## src/rtl/stream_link_pkg.sv

```systemverilog
`default_nettype none
// ============================================================================
// Module   : stream_link_pkg
// Brief    : Shared widths, header field position and page FSM states.
// Revision : 1.0
// ============================================================================
package stream_link_pkg;

    localparam int DAT_W      = 54;
    localparam int BX_W       = 3;
    localparam int CNT_W      = 6;
    localparam int MAX_ITEMS  = 63;
    // Header words carry their BX in the low bits, as the readout side emits them.
    localparam int HDR_BX_LSB = 0;

    typedef enum logic [0:0] {
        IDLE = 1'b0,
        FILL = 1'b1
    } page_state_e;

endpackage
`default_nettype wire

```

## src/rtl/page_item_counter.sv

```systemverilog
`default_nettype none
// ============================================================================
// Module   : page_item_counter
// Brief    : Per-page item index with clear, increment and full detection.
// Revision : 1.0
// ============================================================================
module page_item_counter #(
    parameter int CNT_W     = 6,
    parameter int MAX_ITEMS = 63
) (
    input  logic             clk,
    input  logic             reset,
    input  logic             clr,
    input  logic             inc,
    output logic [CNT_W-1:0] cnt,
    output logic             full
);

    logic [CNT_W-1:0] r_cnt;

    always_ff @(posedge clk) begin
        if (reset || clr) begin
            r_cnt <= '0;
        end else if (inc && !full) begin
            r_cnt <= r_cnt + 1'b1;
        end
    end

    assign cnt  = r_cnt;
    assign full = (r_cnt == CNT_W'(MAX_ITEMS));

endmodule
`default_nettype wire

```

## src/rtl/stream_page_writer.sv

```systemverilog
`default_nettype none
// ============================================================================
// Module   : stream_page_writer
// Brief    : Writes a merged header/data stream into BX-paged memory.
// Revision : 1.0
// ============================================================================
module stream_page_writer #(
    parameter int DAT_W     = stream_link_pkg::DAT_W,
    parameter int BX_W      = stream_link_pkg::BX_W,
    parameter int CNT_W     = stream_link_pkg::CNT_W,
    parameter int MAX_ITEMS = stream_link_pkg::MAX_ITEMS
) (
    input  logic                  clk,
    input  logic                  reset,
    input  logic [DAT_W-1:0]      mem_dat_stream,
    input  logic                  valid,
    input  logic                  send_BX,
    input  logic                  flush,
    output logic                  wr_en,
    output logic [BX_W+CNT_W-1:0] wr_addr,
    output logic [DAT_W-1:0]      wr_dat,
    output logic [CNT_W-1:0]      number_out,
    output logic [BX_W-1:0]       number_BX,
    output logic                  number_valid,
    output logic                  overflow,
    output logic [7:0]            dropped
);

    import stream_link_pkg::*;

    page_state_e      r_state;
    page_state_e      w_state_nxt;
    logic [BX_W-1:0]  r_cur_bx;
    logic [CNT_W-1:0] w_cnt;
    logic             w_full;
    logic             w_data;
    logic             w_flush;
    logic             w_write;
    logic             w_close;
    logic             w_drop;
    logic             w_lost;
    logic             w_clr;
    logic [CNT_W-1:0] w_pub_cnt;

    // Header beats both data and flush on the same cycle.
    assign w_data  = valid && !send_BX;
    assign w_flush = flush && !send_BX;

    page_item_counter #(
        .CNT_W     (CNT_W),
        .MAX_ITEMS (MAX_ITEMS)
    ) u_cnt (
        .clk   (clk),
        .reset (reset),
        .clr   (w_clr),
        .inc   (w_write),
        .cnt   (w_cnt),
        .full  (w_full)
    );

    always_ff @(posedge clk) begin
        if (reset) begin
            r_state <= IDLE;
        end else begin
            r_state <= w_state_nxt;
        end
    end

    always_comb begin
        w_state_nxt = r_state;
        if (send_BX) begin
            w_state_nxt = FILL;
        end else if (r_state == FILL && w_flush) begin
            w_state_nxt = IDLE;
        end
    end

    always_comb begin
        w_write = (r_state == FILL) && w_data && !w_full;
        w_close = (r_state == FILL) && (send_BX || w_flush);
        w_drop  = w_data && ((r_state == IDLE) || w_full);
        w_lost  = w_data && (r_state == FILL) && w_full;
        w_clr   = send_BX || w_close;
    end

    // A word written alongside a flush still belongs to the closing page.
    assign w_pub_cnt = w_cnt + CNT_W'(w_write);

    always_ff @(posedge clk) begin
        if (reset) begin
            r_cur_bx     <= '0;
            wr_en        <= 1'b0;
            wr_addr      <= '0;
            wr_dat       <= '0;
            number_out   <= '0;
            number_BX    <= '0;
            number_valid <= 1'b0;
            overflow     <= 1'b0;
            dropped      <= '0;
        end else begin
            wr_en        <= w_write;
            number_valid <= w_close;
            if (send_BX) begin
                r_cur_bx <= mem_dat_stream[HDR_BX_LSB +: BX_W];
            end
            if (w_write) begin
                wr_addr <= {r_cur_bx, w_cnt};
                wr_dat  <= mem_dat_stream;
            end
            if (w_close) begin
                number_out <= w_pub_cnt;
                number_BX  <= r_cur_bx;
            end
            if (w_lost) begin
                overflow <= 1'b1;
            end
            if (w_drop && (dropped != 8'hFF)) begin
                dropped <= dropped + 8'd1;
            end
        end
    end

endmodule
`default_nettype wire

```

## config.mk

```make
export PLATFORM = asap7
export DESIGN_NAME = stream_page_writer
export DESIGN_NICKNAME = d
export VERILOG_FILES = /design/src/rtl/stream_link_pkg.sv /design/src/rtl/page_item_counter.sv /design/src/rtl/stream_page_writer.sv
export SDC_FILE = /design/constraint.sdc
export NUM_CORES = 1
export LEC_CHECK = 0
export ABC_CLOCK_PERIOD_IN_PS = 280
export BUFFER_PORTS_ARGS = -buffer_cell BUFx2_ASAP7_75t_R
export CORE_MARGIN = 1
export CORE_UTILIZATION = 52
export CORNER = BC
export DETAILED_ROUTE_END_ITERATION = 10
export PLACE_DENSITY = 0.83
export SLEW_MARGIN = 20
export SYNTH_ARGS = -nofsm -noshare
export SYNTH_HDL_FRONTEND = slang
export SYNTH_HIERARCHICAL = 1
export SYNTH_MINIMUM_KEEP_SIZE = 0
export SYNTH_SLANG_ARGS = --single-unit
```

## constraint.sdc

```tcl
# times in ps, capacitances in fF
create_clock -name clk -period 280 [get_ports clk]
set_clock_uncertainty 5 [all_clocks]
set_input_delay 14 -clock clk [delete_from_list [all_inputs] [get_ports clk]]
set_output_delay 14 -clock clk [all_outputs]
set_load 0.5 [all_outputs]
```

=== Word level (Yosys, flattened, before mapping) ===
Cells that the tools add are included.

* Register bits after elaboration: 93
* Input port bits: 59
* Logic and storage cells: 36

* $add $sub $neg: 3
* Eq/ne operators: 2
* Multiplexer cells: 2
* Bitwise logic cells: 1
* Reductions and logical operators: 17

{| class="wikitable"
|+ Operator list
! cell !! count
|-
| logical AND 1 bit || 10
|-
| adder 8 x 1 -> 8 bit, second input constant || 1
|-
| != test 8 bit, second input constant || 1
|-
| adder 6 x 1 -> 6 bit || 1
|-
| adder 6 x 1 -> 6 bit, second input constant || 1
|-
| == test 6 bit, second input constant || 1
|-
| logical OR 1 bit || 4
|-
| zero test 1 bit || 2
|-
| 2-to-1 mux 1 bit || 2
|-
| nonzero test 2 bit || 1
|-
| inverter 1 bit || 1
|}

=== Depth between registers and ports, before layout ===
Gate-level depths: netlist of the first run.

* Word-level depth: 6
* Depth in mapped cells: 8

=== By module ===
Netlist of the first run, hierarchy kept.

{| class="wikitable"
|+ Modules (own cells, without submodules)
! module !! instances !! cells each !! area each (um2) !! seq. area each (um2)
|-
| stream_page_writer || 1 || 404 || 52.590 || 25.369
|-
| page_item_counter || 1 || 36 || 4.593 || 1.750
|}

=== Least setup slack after synthesis of the first run ===
No wires, ideal clock.

* Kind: register -> register
* From: reg u_cnt.r_cnt[4], in the netlist u_cnt/cnt[4]
* To: reg u_cnt.r_cnt[3], in the netlist u_cnt/cnt[3]
* Setup time: 10.1 ps
* Data arrival time: 233.0 ps
* Slack: 32.0 ps
* Cell stages (with the launch flop): 9
* Period minus slack after synthesis: 248.0 ps
* Path through: DFFHQNx1 NOR2x1 AND4x2 OR4x2 INVx2 BUFx2 INVx1 OR5x1 OA211x2

* Longest elaborated chain between the ends: 4

{| class="wikitable"
|+ RTL lines
! what !! RTL line !! source
|-
| start: declaration || page_item_counter.sv:19 || <nowiki>logic [CNT_W-1:0] r_cnt;</nowiki>
|-
| start signal: assignment || page_item_counter.sv:25 || <nowiki>r_cnt <= r_cnt + 1'b1;</nowiki>
|-
| == test 6 bit || page_item_counter.sv:30 || <nowiki>assign full = (r_cnt == CNT_W'(MAX_ITEMS));</nowiki>
|-
| via w_full || stream_page_writer.sv:35 || <nowiki>logic w_full;</nowiki>
|-
| zero test 1 bit || stream_page_writer.sv:79 || <nowiki>w_write = (r_state == FILL) && w_data && !w_full;</nowiki>
|-
| logical AND 1 bit || stream_page_writer.sv:79 ||
|-
| via w_write || stream_page_writer.sv:38 || <nowiki>logic w_write;</nowiki>
|-
| logical AND 1 bit || page_item_counter.sv:24 || <nowiki>end else if (inc && !full) begin</nowiki>
|}

The timed path passes the listed nets, and every way through them passes these cells.
A chain may end at the register's enable or synchronous reset.

=== Worst setup path after layout of the first run ===
* From: reg u_cnt.r_cnt[4], in the netlist u_cnt/cnt[4]
* To: reg wr_dat[11]

* Longest elaborated chain between the ends: 3

{| class="wikitable"
|+ RTL lines
! what !! RTL line !! source
|-
| == test 6 bit || page_item_counter.sv:30 ||
|-
| via w_full || stream_page_writer.sv:35 ||
|-
| zero test 1 bit || stream_page_writer.sv:79 ||
|-
| logical AND 1 bit || stream_page_writer.sv:79 ||
|-
| end signal: assignment || stream_page_writer.sv:108 || <nowiki>wr_dat <= mem_dat_stream;</nowiki>
|-
| end: declaration || stream_page_writer.sv:21 || <nowiki>output logic [DAT_W-1:0] wr_dat,</nowiki>
|}

The timed path passes the listed nets, and every way through them passes these cells.

==> flow_metrics.py, run 1 <==
metrics = {
    "worst_setup_path": {
        "r2r_end": "wr_dat[11]",
        "cp-start-kind": "flop",
        "rr_startpoint": "u_cnt/cnt[4]",
        "slowest_stage": "DFFHQNx1",
        "reg2reg_slack_ps": 35,
        "crit_chain": "NOR2x1 > AND4x2 > OR4x2 > BUFx3 > OR2x2 > OA211x2",
        "critical_path.max_stage_delay_ps": 56,
        "reg2regPathDepth": 6,
        "cpLargestDelayFamily": "simple AND/OR/NAND/NOR gates",
        "crit_buf_inv": 1,
        "crit_arrival_ps": 288,
        "endpoint_kind": "flop",
        "worstSetupPathType": "reg -> reg",
        "cp.required_ps": 323,
        "worstPathMaxFanout": 41,
    },
    "placed_design": {
        "globalplace.congestion": 0.543,
        "numPortBuffers": 141,
        "dp_cells": 639,
        "place_hpwl_um": 882,
    },
    "route": {
        "routed_via_density": 6.34,
        "vias": 4593,
        "routed_wl_um": 1260,
        "wl_m2_um": 445,
        "m4WireLength_um": 119,
        "drt_iter0_markers": 82,
        "drtAntennaViolNets": 0,
        "drc_errors": 0,
        "avgRoutedWirePerCell_um": 1.73,
        "drt_pre_antenna_iters": 4,
        "wl_m3_um": 607,
    },
    "clock_tree": {
        "path_clk_slew_ps": 34,
        "post-cts-setup-buffer-count": 0,
        "clock_latency_ps": 49,
        "clock_path_buffers": 2,
        "cts_sinks": 93,
        "clockRootBuffer": "BUFx2",
        "cts_made_buffers": 9,
        "tritoncts": "built",
        "cts.htree.levels": 3,
        "ctsResizeCount": 0,
        "cts_hold_buf": 66,
    },
    "global_route": {
        "grt-ovfl-total": 0,
        "grt_usage": 0.0987,
        "grt_pass1_wl_um": 1990,
        "grt_max_degree": 42,
        "grt_pass1_vias": 4578,
    },
    "synth": {
        "ys_seq_area_frac": 0.474,
        "netlist-cell-type-count": 27,
        "syn-num-nets": 499,
        "syn-mean-instance-area_um2": 0.130,
        "synth_seq_cells": 93,
        "yosysWarnings": 33,
        "synth_area_um2": 57.2,
        "synth_cells": 440,
    },
    "floorplan": {
        "num_rows": 38,
        "dieWidth_um": 12.5,
        "fp.dieArea_um2": 156,
        "core-area_um2": 107,
        "initial_core_util": 0.535,
        "ioPinCount": 142,
        "die_h_um": 12.5,
    },
    "outcome": {
        "status": "finished clean",
    },
    "hold_path": {
        "worstHoldEndpoint": "wr_dat[0]",
        "holdCritPathClass": "in -> reg",
        "holdPathStages": 4,
        "hp-start": "mem_dat_stream[0]",
    },
    "pwr": {
        "power.leakage_nw": 49.8,
        "p_seq_frac": 0.524,
        "power_density_nw_per_um2": 13500,
        "p_clk_frac": 0.346,
        "switching_power_uw": 239,
        "sw_frac_of_total": 0.235,
        "p_int_uw": 779,
        "ir_drop_v": 0.00739,
        "combPwrFrac": 0.129,
    },
    "cells_and_area": {
        "final_common_cell": "BUFx2",
        "finalNonFillerCells": 724,
        "mostFrequentLayoutCells": "219 x BUFx2, 93 x INVx1, 93 x DFFHQNx1",
        "diodes": 0,
        "drive_gt1_frac": 0.596,
        "area_delta_synth_final_pct": 31.6,
        "layout.nets": 702,
    },
    "sta": {
        "fmax_ghz": 4.08,
        "finalCritPeriodShare": 0.875,
        "slew_viol_final": 0,
        "worstMarginPinSlew_ps": 93.5,
        "max_slew_margin": 0.708,
        "hold_violations": 0,
        "rsz0062_at_grt": "false",
        "fin_setup_tns_ps": 0,
        "setup_viol": 0,
        "period_needed_ps": 245,
    },
    "flow_run": {
        "drv_cap": 0,
    },
}
logic make-up (layout without fill, tap and decap cells):
family                    after synthesis  after routing  share of synthesized area
DFF                                    93             93                      0.474
buffers and inverters                 121            329                      0.112
xor gates and xnor gates                5              5                     0.0140
and+or+nand+nor                       111            111                      0.176
AOI/OAI and AO/OA                     110            110                      0.223
worst register-to-register path, stage delays in order (launching register included):
cell and delay [ps]:
DFFHQNx1 56, NOR2x1 19, AND4x2 21, OR4x2 37
BUFx3 31, OR2x2 49, OA211x2 25
cell type report:
class	count	area (um2)
sequential	93	27.1
tap	76	2.22
clock inverter	3	0.219
inverter	96	4.26
multi-input combinational	226	23.6
fill	504	31.7
clock buffer	13	1.88
timing repair buffer	217	15.9
flip-flops by register name (all words and copies together) (netlist names):
name	flops
wr_en	1
r_state	1
number_out	6
r_cur_bx	3
wr_dat	54
number_valid	1
number_BX	3
overflow	1
wr_addr	9
dropped	8
u_cnt/cnt	6
power groups by stage:
| stage | clock network (mW) | registers, mW | logic, mW |
|---|---|---|---|
| 4_1_cts | 0.357 | 0.534 | 0.130 |
| 5_1_grt | 0.368 | 0.535 | 0.138 |
| 6_report | 0.352 | 0.534 | 0.131 |
| 3_3_place_gp | 0 | 0.553 | 0.109 |
| 3_5_place_dp | 0 | 0.553 | 0.110 |
| 2_1_floorplan | 0 | 0.552 | 0.0669 |
per-layer routing:
layer  track usage  vias up  part of all wire
M7               0        -                 0
M2           0.200     2382              0.35
M1               -     1848                 -
M4          0.0319      101             0.095
M3           0.207      262              0.48
M5          0.0436        0             0.066
M6               0        0                 0
synth_stat cells, drive strengths merged:
cell	number	area [um2]
DFFHQN	93	27.1
OR5	2	0.233
OR4	8	0.846
AOI211	3	0.525
OA211	76	8.86
AND5	3	0.350
XNOR2	5	0.802
INV	96	4.26
NAND2	19	1.66
NOR2	8	0.700
OAI21	7	0.816
OR3	5	0.437
AND2	4	0.350
OA31	1	0.219
OA21	8	0.816
AND3	4	0.350
AO21	8	0.700
BUF	25	2.16
AOI21	7	0.816
OR2	53	4.64
AND4	5	0.525
worst max path at each step:
stage | cells past startpoint | endpoint | slack, ps | from
final | 6 | wr_dat[11] | 35 | u_cnt/cnt[4]
after global routing | 7 | number_out[0] | 31 | u_cnt/cnt[4]
after CTS | 7 | number_out[0] | 40 | u_cnt/cnt[4]
after detailed placement | 7 | u_cnt/cnt[0] | 44 | u_cnt/cnt[4]
after global placement | 7 | u_cnt/cnt[0] | 47 | u_cnt/cnt[1]
after floorplan | 8 | u_cnt/cnt[3] | 32 | u_cnt/cnt[4]
per-stage QoR:
stage          worst slack, ps  utilization  hold slack, ps  area, um2  total power [mW]
5_1_grt                   31.4        0.704           0.555       75.3              1.04
3_3_place_gp              47.1        0.637            27.1       68.1             0.661
2_1_floorplan             32.0            -            3.73       57.2             0.619
3_5_place_dp              43.5        0.637            26.8       68.1             0.663
4_1_cts                   39.9        0.702          0.0361       75.0              1.02
6_report                  35.1        0.704            4.43       75.3              1.02
Power figures use the tool's default switching activity.
==> inputs of run 2 (changes only) <==
- CTS_CLUSTER_SIZE: not set -> 14
- REMOVE_ABC_BUFFERS: not set -> 1
==> run 2 against run 1 <==
Effect of this change: register-to-register slack worse by 5 ps; final cell count shrank 0.28%; sequential share of layout area increased by 0.13 points; non-clock buffer count fell by 2; largest cell class unchanged.
==> flow_metrics.py, run 2 (synthesis gave the netlist of run 1 again) <==
metrics = {
    "sta": {
        "rsz0062_at_grt": "false",
        "fin_setup_tns_ps": 0,
        "period_needed_ps": 249,
        "hold_violations": 0,
        "layout_setup_ws_ps": 30.5,
        "slew_viol_final": 0,
        "fmax_ghz": 4.01,
        "setup_viol": 0,
        "max_slew_margin": 0.674,
        "holdWs_ps": 4.64,
        "finalCritPeriodShare": 0.891,
        "worstMarginPinSlew_ps": 104,
    },
    "route": {
        "drc_errors": 0,
        "routed_via_density": 6.40,
        "drt_pre_antenna_iters": 4,
        "drtAntennaViolNets": 0,
        "vias": 4621,
        "avgRoutedWirePerCell_um": 1.80,
        "drt_iter0_markers": 157,
        "routed_wl_um": 1300,
    },
    "clock_tree": {
        "clockRootBuffer": "BUFx2",
        "cts.htree.levels": 3,
        "cts_sinks": 93,
        "path_clk_slew_ps": 33,
        "clock_path_buffers": 2,
        "cts_made_buffers": 9,
        "clock_latency_ps": 50,
        "cts_hold_buf": 66,
        "tritoncts": "built",
        "ctsResizeCount": 0,
        "post-cts-setup-buffer-count": 0,
    },
    "cells_and_area": {
        "area_delta_synth_final_pct": 31.2,
        "layout.nets": 700,
        "regMostFlops": "wr_dat",
        "postLayoutCellArea_um2": 75.0,
        "fin_util": 0.701,
        "top_regs": "wr_dat: 54 flops, wr_addr: 9 flops, dropped: 8 flops",
        "final_common_cell": "BUFx2",
        "drive_gt1_frac": 0.594,
        "diodes": 0,
        "largest_register_ffs": 54,
        "mostFrequentLayoutCells": "221 x BUFx2, 93 x INVx1, 93 x DFFHQNx1",
        "finalNonFillerCells": 722,
    },
    "outcome": {
        "status": "finished clean",
    },
    "pwr": {
        "p_seq_frac": 0.538,
        "combPwrFrac": 0.133,
        "total_power_uw": 991,
        "ir_drop_v": 0.00719,
        "p_clk_frac": 0.329,
        "power.leakage_nw": 49.6,
        "p_int_uw": 760,
        "power_density_nw_per_um2": 13200,
        "switching_power_uw": 232,
        "sw_frac_of_total": 0.234,
    },
    "hold_path": {
        "holdCritPathClass": "in -> reg",
        "worstHoldEndpoint": "overflow",
        "holdPathStages": 4,
        "hp-start": "valid",
    },
    "floorplan": {
        "core-area_um2": 107,
        "dieWidth_um": 12.5,
        "die_h_um": 12.5,
        "fp.dieArea_um2": 156,
        "num_rows": 38,
        "initial_core_util": 0.535,
        "ioPinCount": 142,
    },
    "placed_design": {
        "numPortBuffers": 141,
        "dpl_worst_slack_ps": 49.5,
        "globalplace.congestion": 0.550,
        "placed_area_um2": 68.1,
        "dp_cells": 637,
        "place_hpwl_um": 856,
    },
    "flow_run": {
        "drv_cap": 0,
    },
    "worst_setup_path": {
        "reg2reg_slack_ps": 31,
        "cp.required_ps": 322,
        "cp-start-kind": "flop",
        "worstPathMaxFanout": 66,
        "reg2regPathDepth": 6,
        "crit_arrival_ps": 291,
        "endpoint_kind": "flop",
        "r2r_end": "wr_dat[25]",
        "worstSetupPathType": "reg -> reg",
        "rr_startpoint": "u_cnt/cnt[4]",
    },
    "global_route": {
        "grt_pass1_wl_um": 2010,
        "grt_max_degree": 67,
        "grt_usage": 0.101,
        "grt_pass1_vias": 4327,
        "grt-ovfl-total": 0,
    },
}
==> run 2: per-layer routing <==
layer | vias up | track usage | wire [um]
M1 | 1844 | - | -
M7 | - | 0 | 0
M2 | 2382 | 0.226 | 470
M6 | 0 | 0 | 0
M3 | 323 | 0.192 | 591
M4 | 72 | 0.0361 | 168
M5 | 0 | 0.0411 | 70
==> run 2: worst max path at each step <==
stage	start	to	slack (ps)
floorplan	u_cnt/cnt[4]	u_cnt/cnt[3]	-80
detailed placement	u_cnt/cnt[4]	wr_dat[50]	49
finish	u_cnt/cnt[4]	wr_dat[25]	31
global route	u_cnt/cnt[4]	wr_dat[28]	32
global placement	u_cnt/cnt[1]	wr_dat[28]	54
CTS	u_cnt/cnt[4]	wr_dat[25]	51
==> run 2: worst max-delay path: stages (launching register included) <==
cell and delay, ps:
DFFHQNx1 55, NOR2x1 19, AND4x2 21, OR4x2 36
BUFx6f 26, OR2x2 32, OA211x2 25
==> run 2: final cells by class <==
| cell class | count | area (um2) |
|---|---|---|
| Inverter | 96 | 4.26 |
| Multi-Input combinational cell | 226 | 23.6 |
| Fill cell | 493 | 31.9 |
| Timing Repair Buffer | 215 | 15.9 |
| Sequential cell | 93 | 27.1 |
| Clock inverter | 1 | 0.0729 |
| Clock buffer | 15 | 1.82 |
| Tap cell | 76 | 2.22 |
==> run 2: power groups by stage <==
stage               Clock, mW  Sequential [mW]  Combinational [mW]
global placement            0            0.553               0.108
floorplan                   0            0.552              0.0619
global route            0.344            0.535               0.138
finish                  0.326            0.533               0.132
detailed placement          0            0.553               0.109
CTS                     0.330            0.533               0.131
==> inputs of run 3 (changes only) <==
- ABC_AREA: not set -> 1
- CORE_UTILIZATION: 52 -> 53
- PLACE_DENSITY: 0.83 -> 0.84
==> run 3 against run 2 <==
Effect of this change: sequential power about the same; critical path depth increased by 4; routed wire length increased by 24%; critical path type unchanged; critical endpoint is now wr_dat[42]; largest cell class is now multi-input gates.
==> flow_metrics.py, run 3 <==
metrics = {
    "clock_tree": {
        "tritoncts": "built",
        "cts_sinks": 93,
        "cts_made_buffers": 9,
        "path_clk_slew_ps": 22,
        "clockRootBuffer": "BUFx4",
        "cts.htree.levels": 3,
        "clock_path_buffers": 2,
        "clock_latency_ps": 49,
    },
    "synth": {
        "syn-mean-instance-area_um2": 0.131,
        "synth_area_leaders": "DFFHQNx1 44%, OA21x2 24%, INVx1 7.0%",
        "yosys.area.top_type_share": 0.437,
        "yosysWarnings": 33,
        "synth_seq_cells": 93,
        "ys_seq_area_frac": 0.437,
        "synth_ff_type": "DFFHQNx1",
        "synth_area_um2": 62.1,
        "netlist-cell-type-count": 28,
        "synthTopCellsByCount": "148 x OA21x2, 100 x INVx1, 93 x DFFHQNx1",
        "yosysMostFrequentCell": "OA21x2",
        "synth_cells": 475,
        "async_reset_ff_frac": 0,
        "synth_area_leader_cell": "DFFHQNx1",
    },
    "cells_and_area": {
        "multi_input_area_um2": 27.3,
        "layout.nets": 840,
        "regMostFlops": "wr_dat",
        "ff_latch_area_um2": 27.2,
        "final_common_cell": "BUFx2",
        "postLayoutCellArea_um2": 88.0,
        "diodes": 0,
        "largest_register_ffs": 54,
        "top_regs": "wr_dat: 54 flops, wr_addr: 9 flops, dropped: 8 flops",
        "drive_gt1_frac": 0.672,
        "fin_util": 0.774,
        "mostFrequentLayoutCells": "314 x BUFx2, 148 x OA21x2, 100 x INVx1",
        "area_delta_synth_final_pct": 41.6,
        "fillCellCount": 447,
    },
    "sta": {
        "max_slew_margin": 0.621,
        "worstMarginPinSlew_ps": 121,
        "layout_setup_ws_ps": 10.6,
        "fin_setup_tns_ps": 0,
        "rsz0062_at_grt": "false",
        "period_needed_ps": 269,
        "finalCritPeriodShare": 0.962,
        "slew_viol_final": 0,
        "hold_violations": 0,
        "fmax_ghz": 3.71,
        "setup_viol": 0,
    },
    "pwr": {
        "ir_drop_v": 0.00717,
        "power.leakage_nw": 57.9,
        "switching_power_uw": 265,
        "p_clk_frac": 0.361,
        "p_int_uw": 866,
        "power_density_nw_per_um2": 12900,
        "p_seq_frac": 0.470,
        "combPwrFrac": 0.168,
        "sw_frac_of_total": 0.235,
    },
    "floorplan": {
        "die_h_um": 12.8,
        "core-area_um2": 114,
        "ioPinCount": 142,
        "dieWidth_um": 12.8,
        "fp.dieArea_um2": 165,
        "initial_core_util": 0.546,
        "num_rows": 39,
    },
    "global_route": {
        "grt-ovfl-total": 0,
        "grt_pass1_vias": 5033,
        "grt_usage": 0.114,
        "grt_pass1_wl_um": 2430,
        "grt_max_degree": 53,
    },
    "worst_setup_path": {
        "slowest_stage": "DFFHQNx2",
        "crit_arrival_ps": 306,
        "endpoint_kind": "flop",
        "worstSetupPathType": "reg -> reg",
        "worstPathMaxFanout": 18,
        "cp-start-kind": "flop",
        "cp.required_ps": 316,
        "crit_top_cell": "NOR2x2",
        "crit_chain": "NOR2x2 > NAND2x2 > NOR2x1 > NOR2x2 > INVx1 > NOR2x2 > INVx4 > BUFx3 > OA21x2 > BUFx2",
        "critical_path.max_stage_delay_ps": 54,
    },
    "route": {
        "drc_errors": 0,
        "routed_via_density": 6.24,
        "drt_iter0_markers": 59,
        "routed_wl_um": 1610,
        "drtAntennaViolNets": 0,
        "drt_pre_antenna_iters": 2,
        "vias": 5392,
        "avgRoutedWirePerCell_um": 1.87,
    },
    "placed_design": {
        "placed_area_um2": 72.8,
        "numPortBuffers": 141,
        "dpl_worst_slack_ps": 11.9,
        "place_hpwl_um": 927,
        "globalplace.congestion": 0.526,
    },
    "outcome": {
        "status": "finished clean",
    },
    "hold_path": {
        "holdCritPathClass": "in -> reg",
    },
    "flow_run": {
        "drv_cap": 0,
    },
}
-- run 3: cell count changes after synthesis, moves of 7 or more --
cell,before,now
INVx1,93,100
NOR2x2,0,13
OA211x2,76,0
OA21x2,8,148
OR2x2,53,0
-- run 3: cell families (layout without fill, tap and decap cells) --
kind of cell / after synthesis / after routing / share of synthesized area
AO/OA/AOI/OAI: 179 / 179 / 0.302
buffers and inverters: 133 / 444 / 0.124
flip-flops: 93 / 93 / 0.437
AND/OR/NAND/NOR: 64 / 64 / 0.123
XOR/XNOR: 6 / 6 / 0.0155
-- run 3: worst max-delay path: cells and delay by family, from the launching register on --
kind / cells / cell delay, ps
AOI/OAI and AO/OA: 1 / 21
and+or+nand+nor: 5 / 90
buffers and inverters: 4 / 82
DFF: 1 / 54
-- run 3: power groups by stage --
stage	registers, mW	logic, mW	clock network [mW]
after floorplan	0.551	0.0842	0
after detailed placement	0.552	0.135	0
after global placement	0.551	0.133	0
final	0.532	0.191	0.408
after global routing	0.533	0.198	0.423
after CTS	0.532	0.175	0.408
-- run 3: layout make-up --
| type | count | area share |
|---|---|---|
| sequential | 93 | 0.309 |
| multi-input combinational | 249 | 0.311 |
| timing repair buffer | 321 | 0.269 |
| clock buffer | 14 | 0.0265 |
| clock inverter | 2 | 0.00199 |
| tap | 78 | 0.0258 |
| inverter | 107 | 0.0573 |
-- run 3: routing by layer --
layer / up-vias / global-route usage / wire length, um
M7: - / 0 / 0
M4: 73 / 0.0342 / 197
M1: 2103 / - / -
M6: 0 / 0 / 0
M3: 414 / 0.235 / 804
M5: 0 / 0.0359 / 59
M2: 2802 / 0.250 / 552
-- run 3: final timing paths --
kind                start           to  slack, ps  cells after the start
max          u_cnt/cnt[1]   wr_dat[42]         11                     10
min               send_BX  r_cur_bx[1]          4                      4
max reg2reg  u_cnt/cnt[1]   wr_dat[42]         11                     10
min reg2reg    dropped[5]   dropped[5]         35                      1
-- run 3: through the flow --
stage / hold WS (ps) / cells / power, mW
2_1_floorplan: 3.73 / 449 / 0.635
3_3_place_gp: 26.0 / 676 / 0.685
3_5_place_dp: 26.1 / 676 / 0.686
4_1_cts: -26.2 / 831 / 1.11
5_1_grt: 1.54 / 864 / 1.15
6_report: 3.95 / 864 / 1.13
-- run 3: repair_timing --
action / in CTS / in global routing
hold buffers: 139 / 33
setup buffers: 0 / 0
gates resized for setup: 0 / 10
setup endpoints to repair: 0 / 44
hold endpoints to repair: 67 / 29
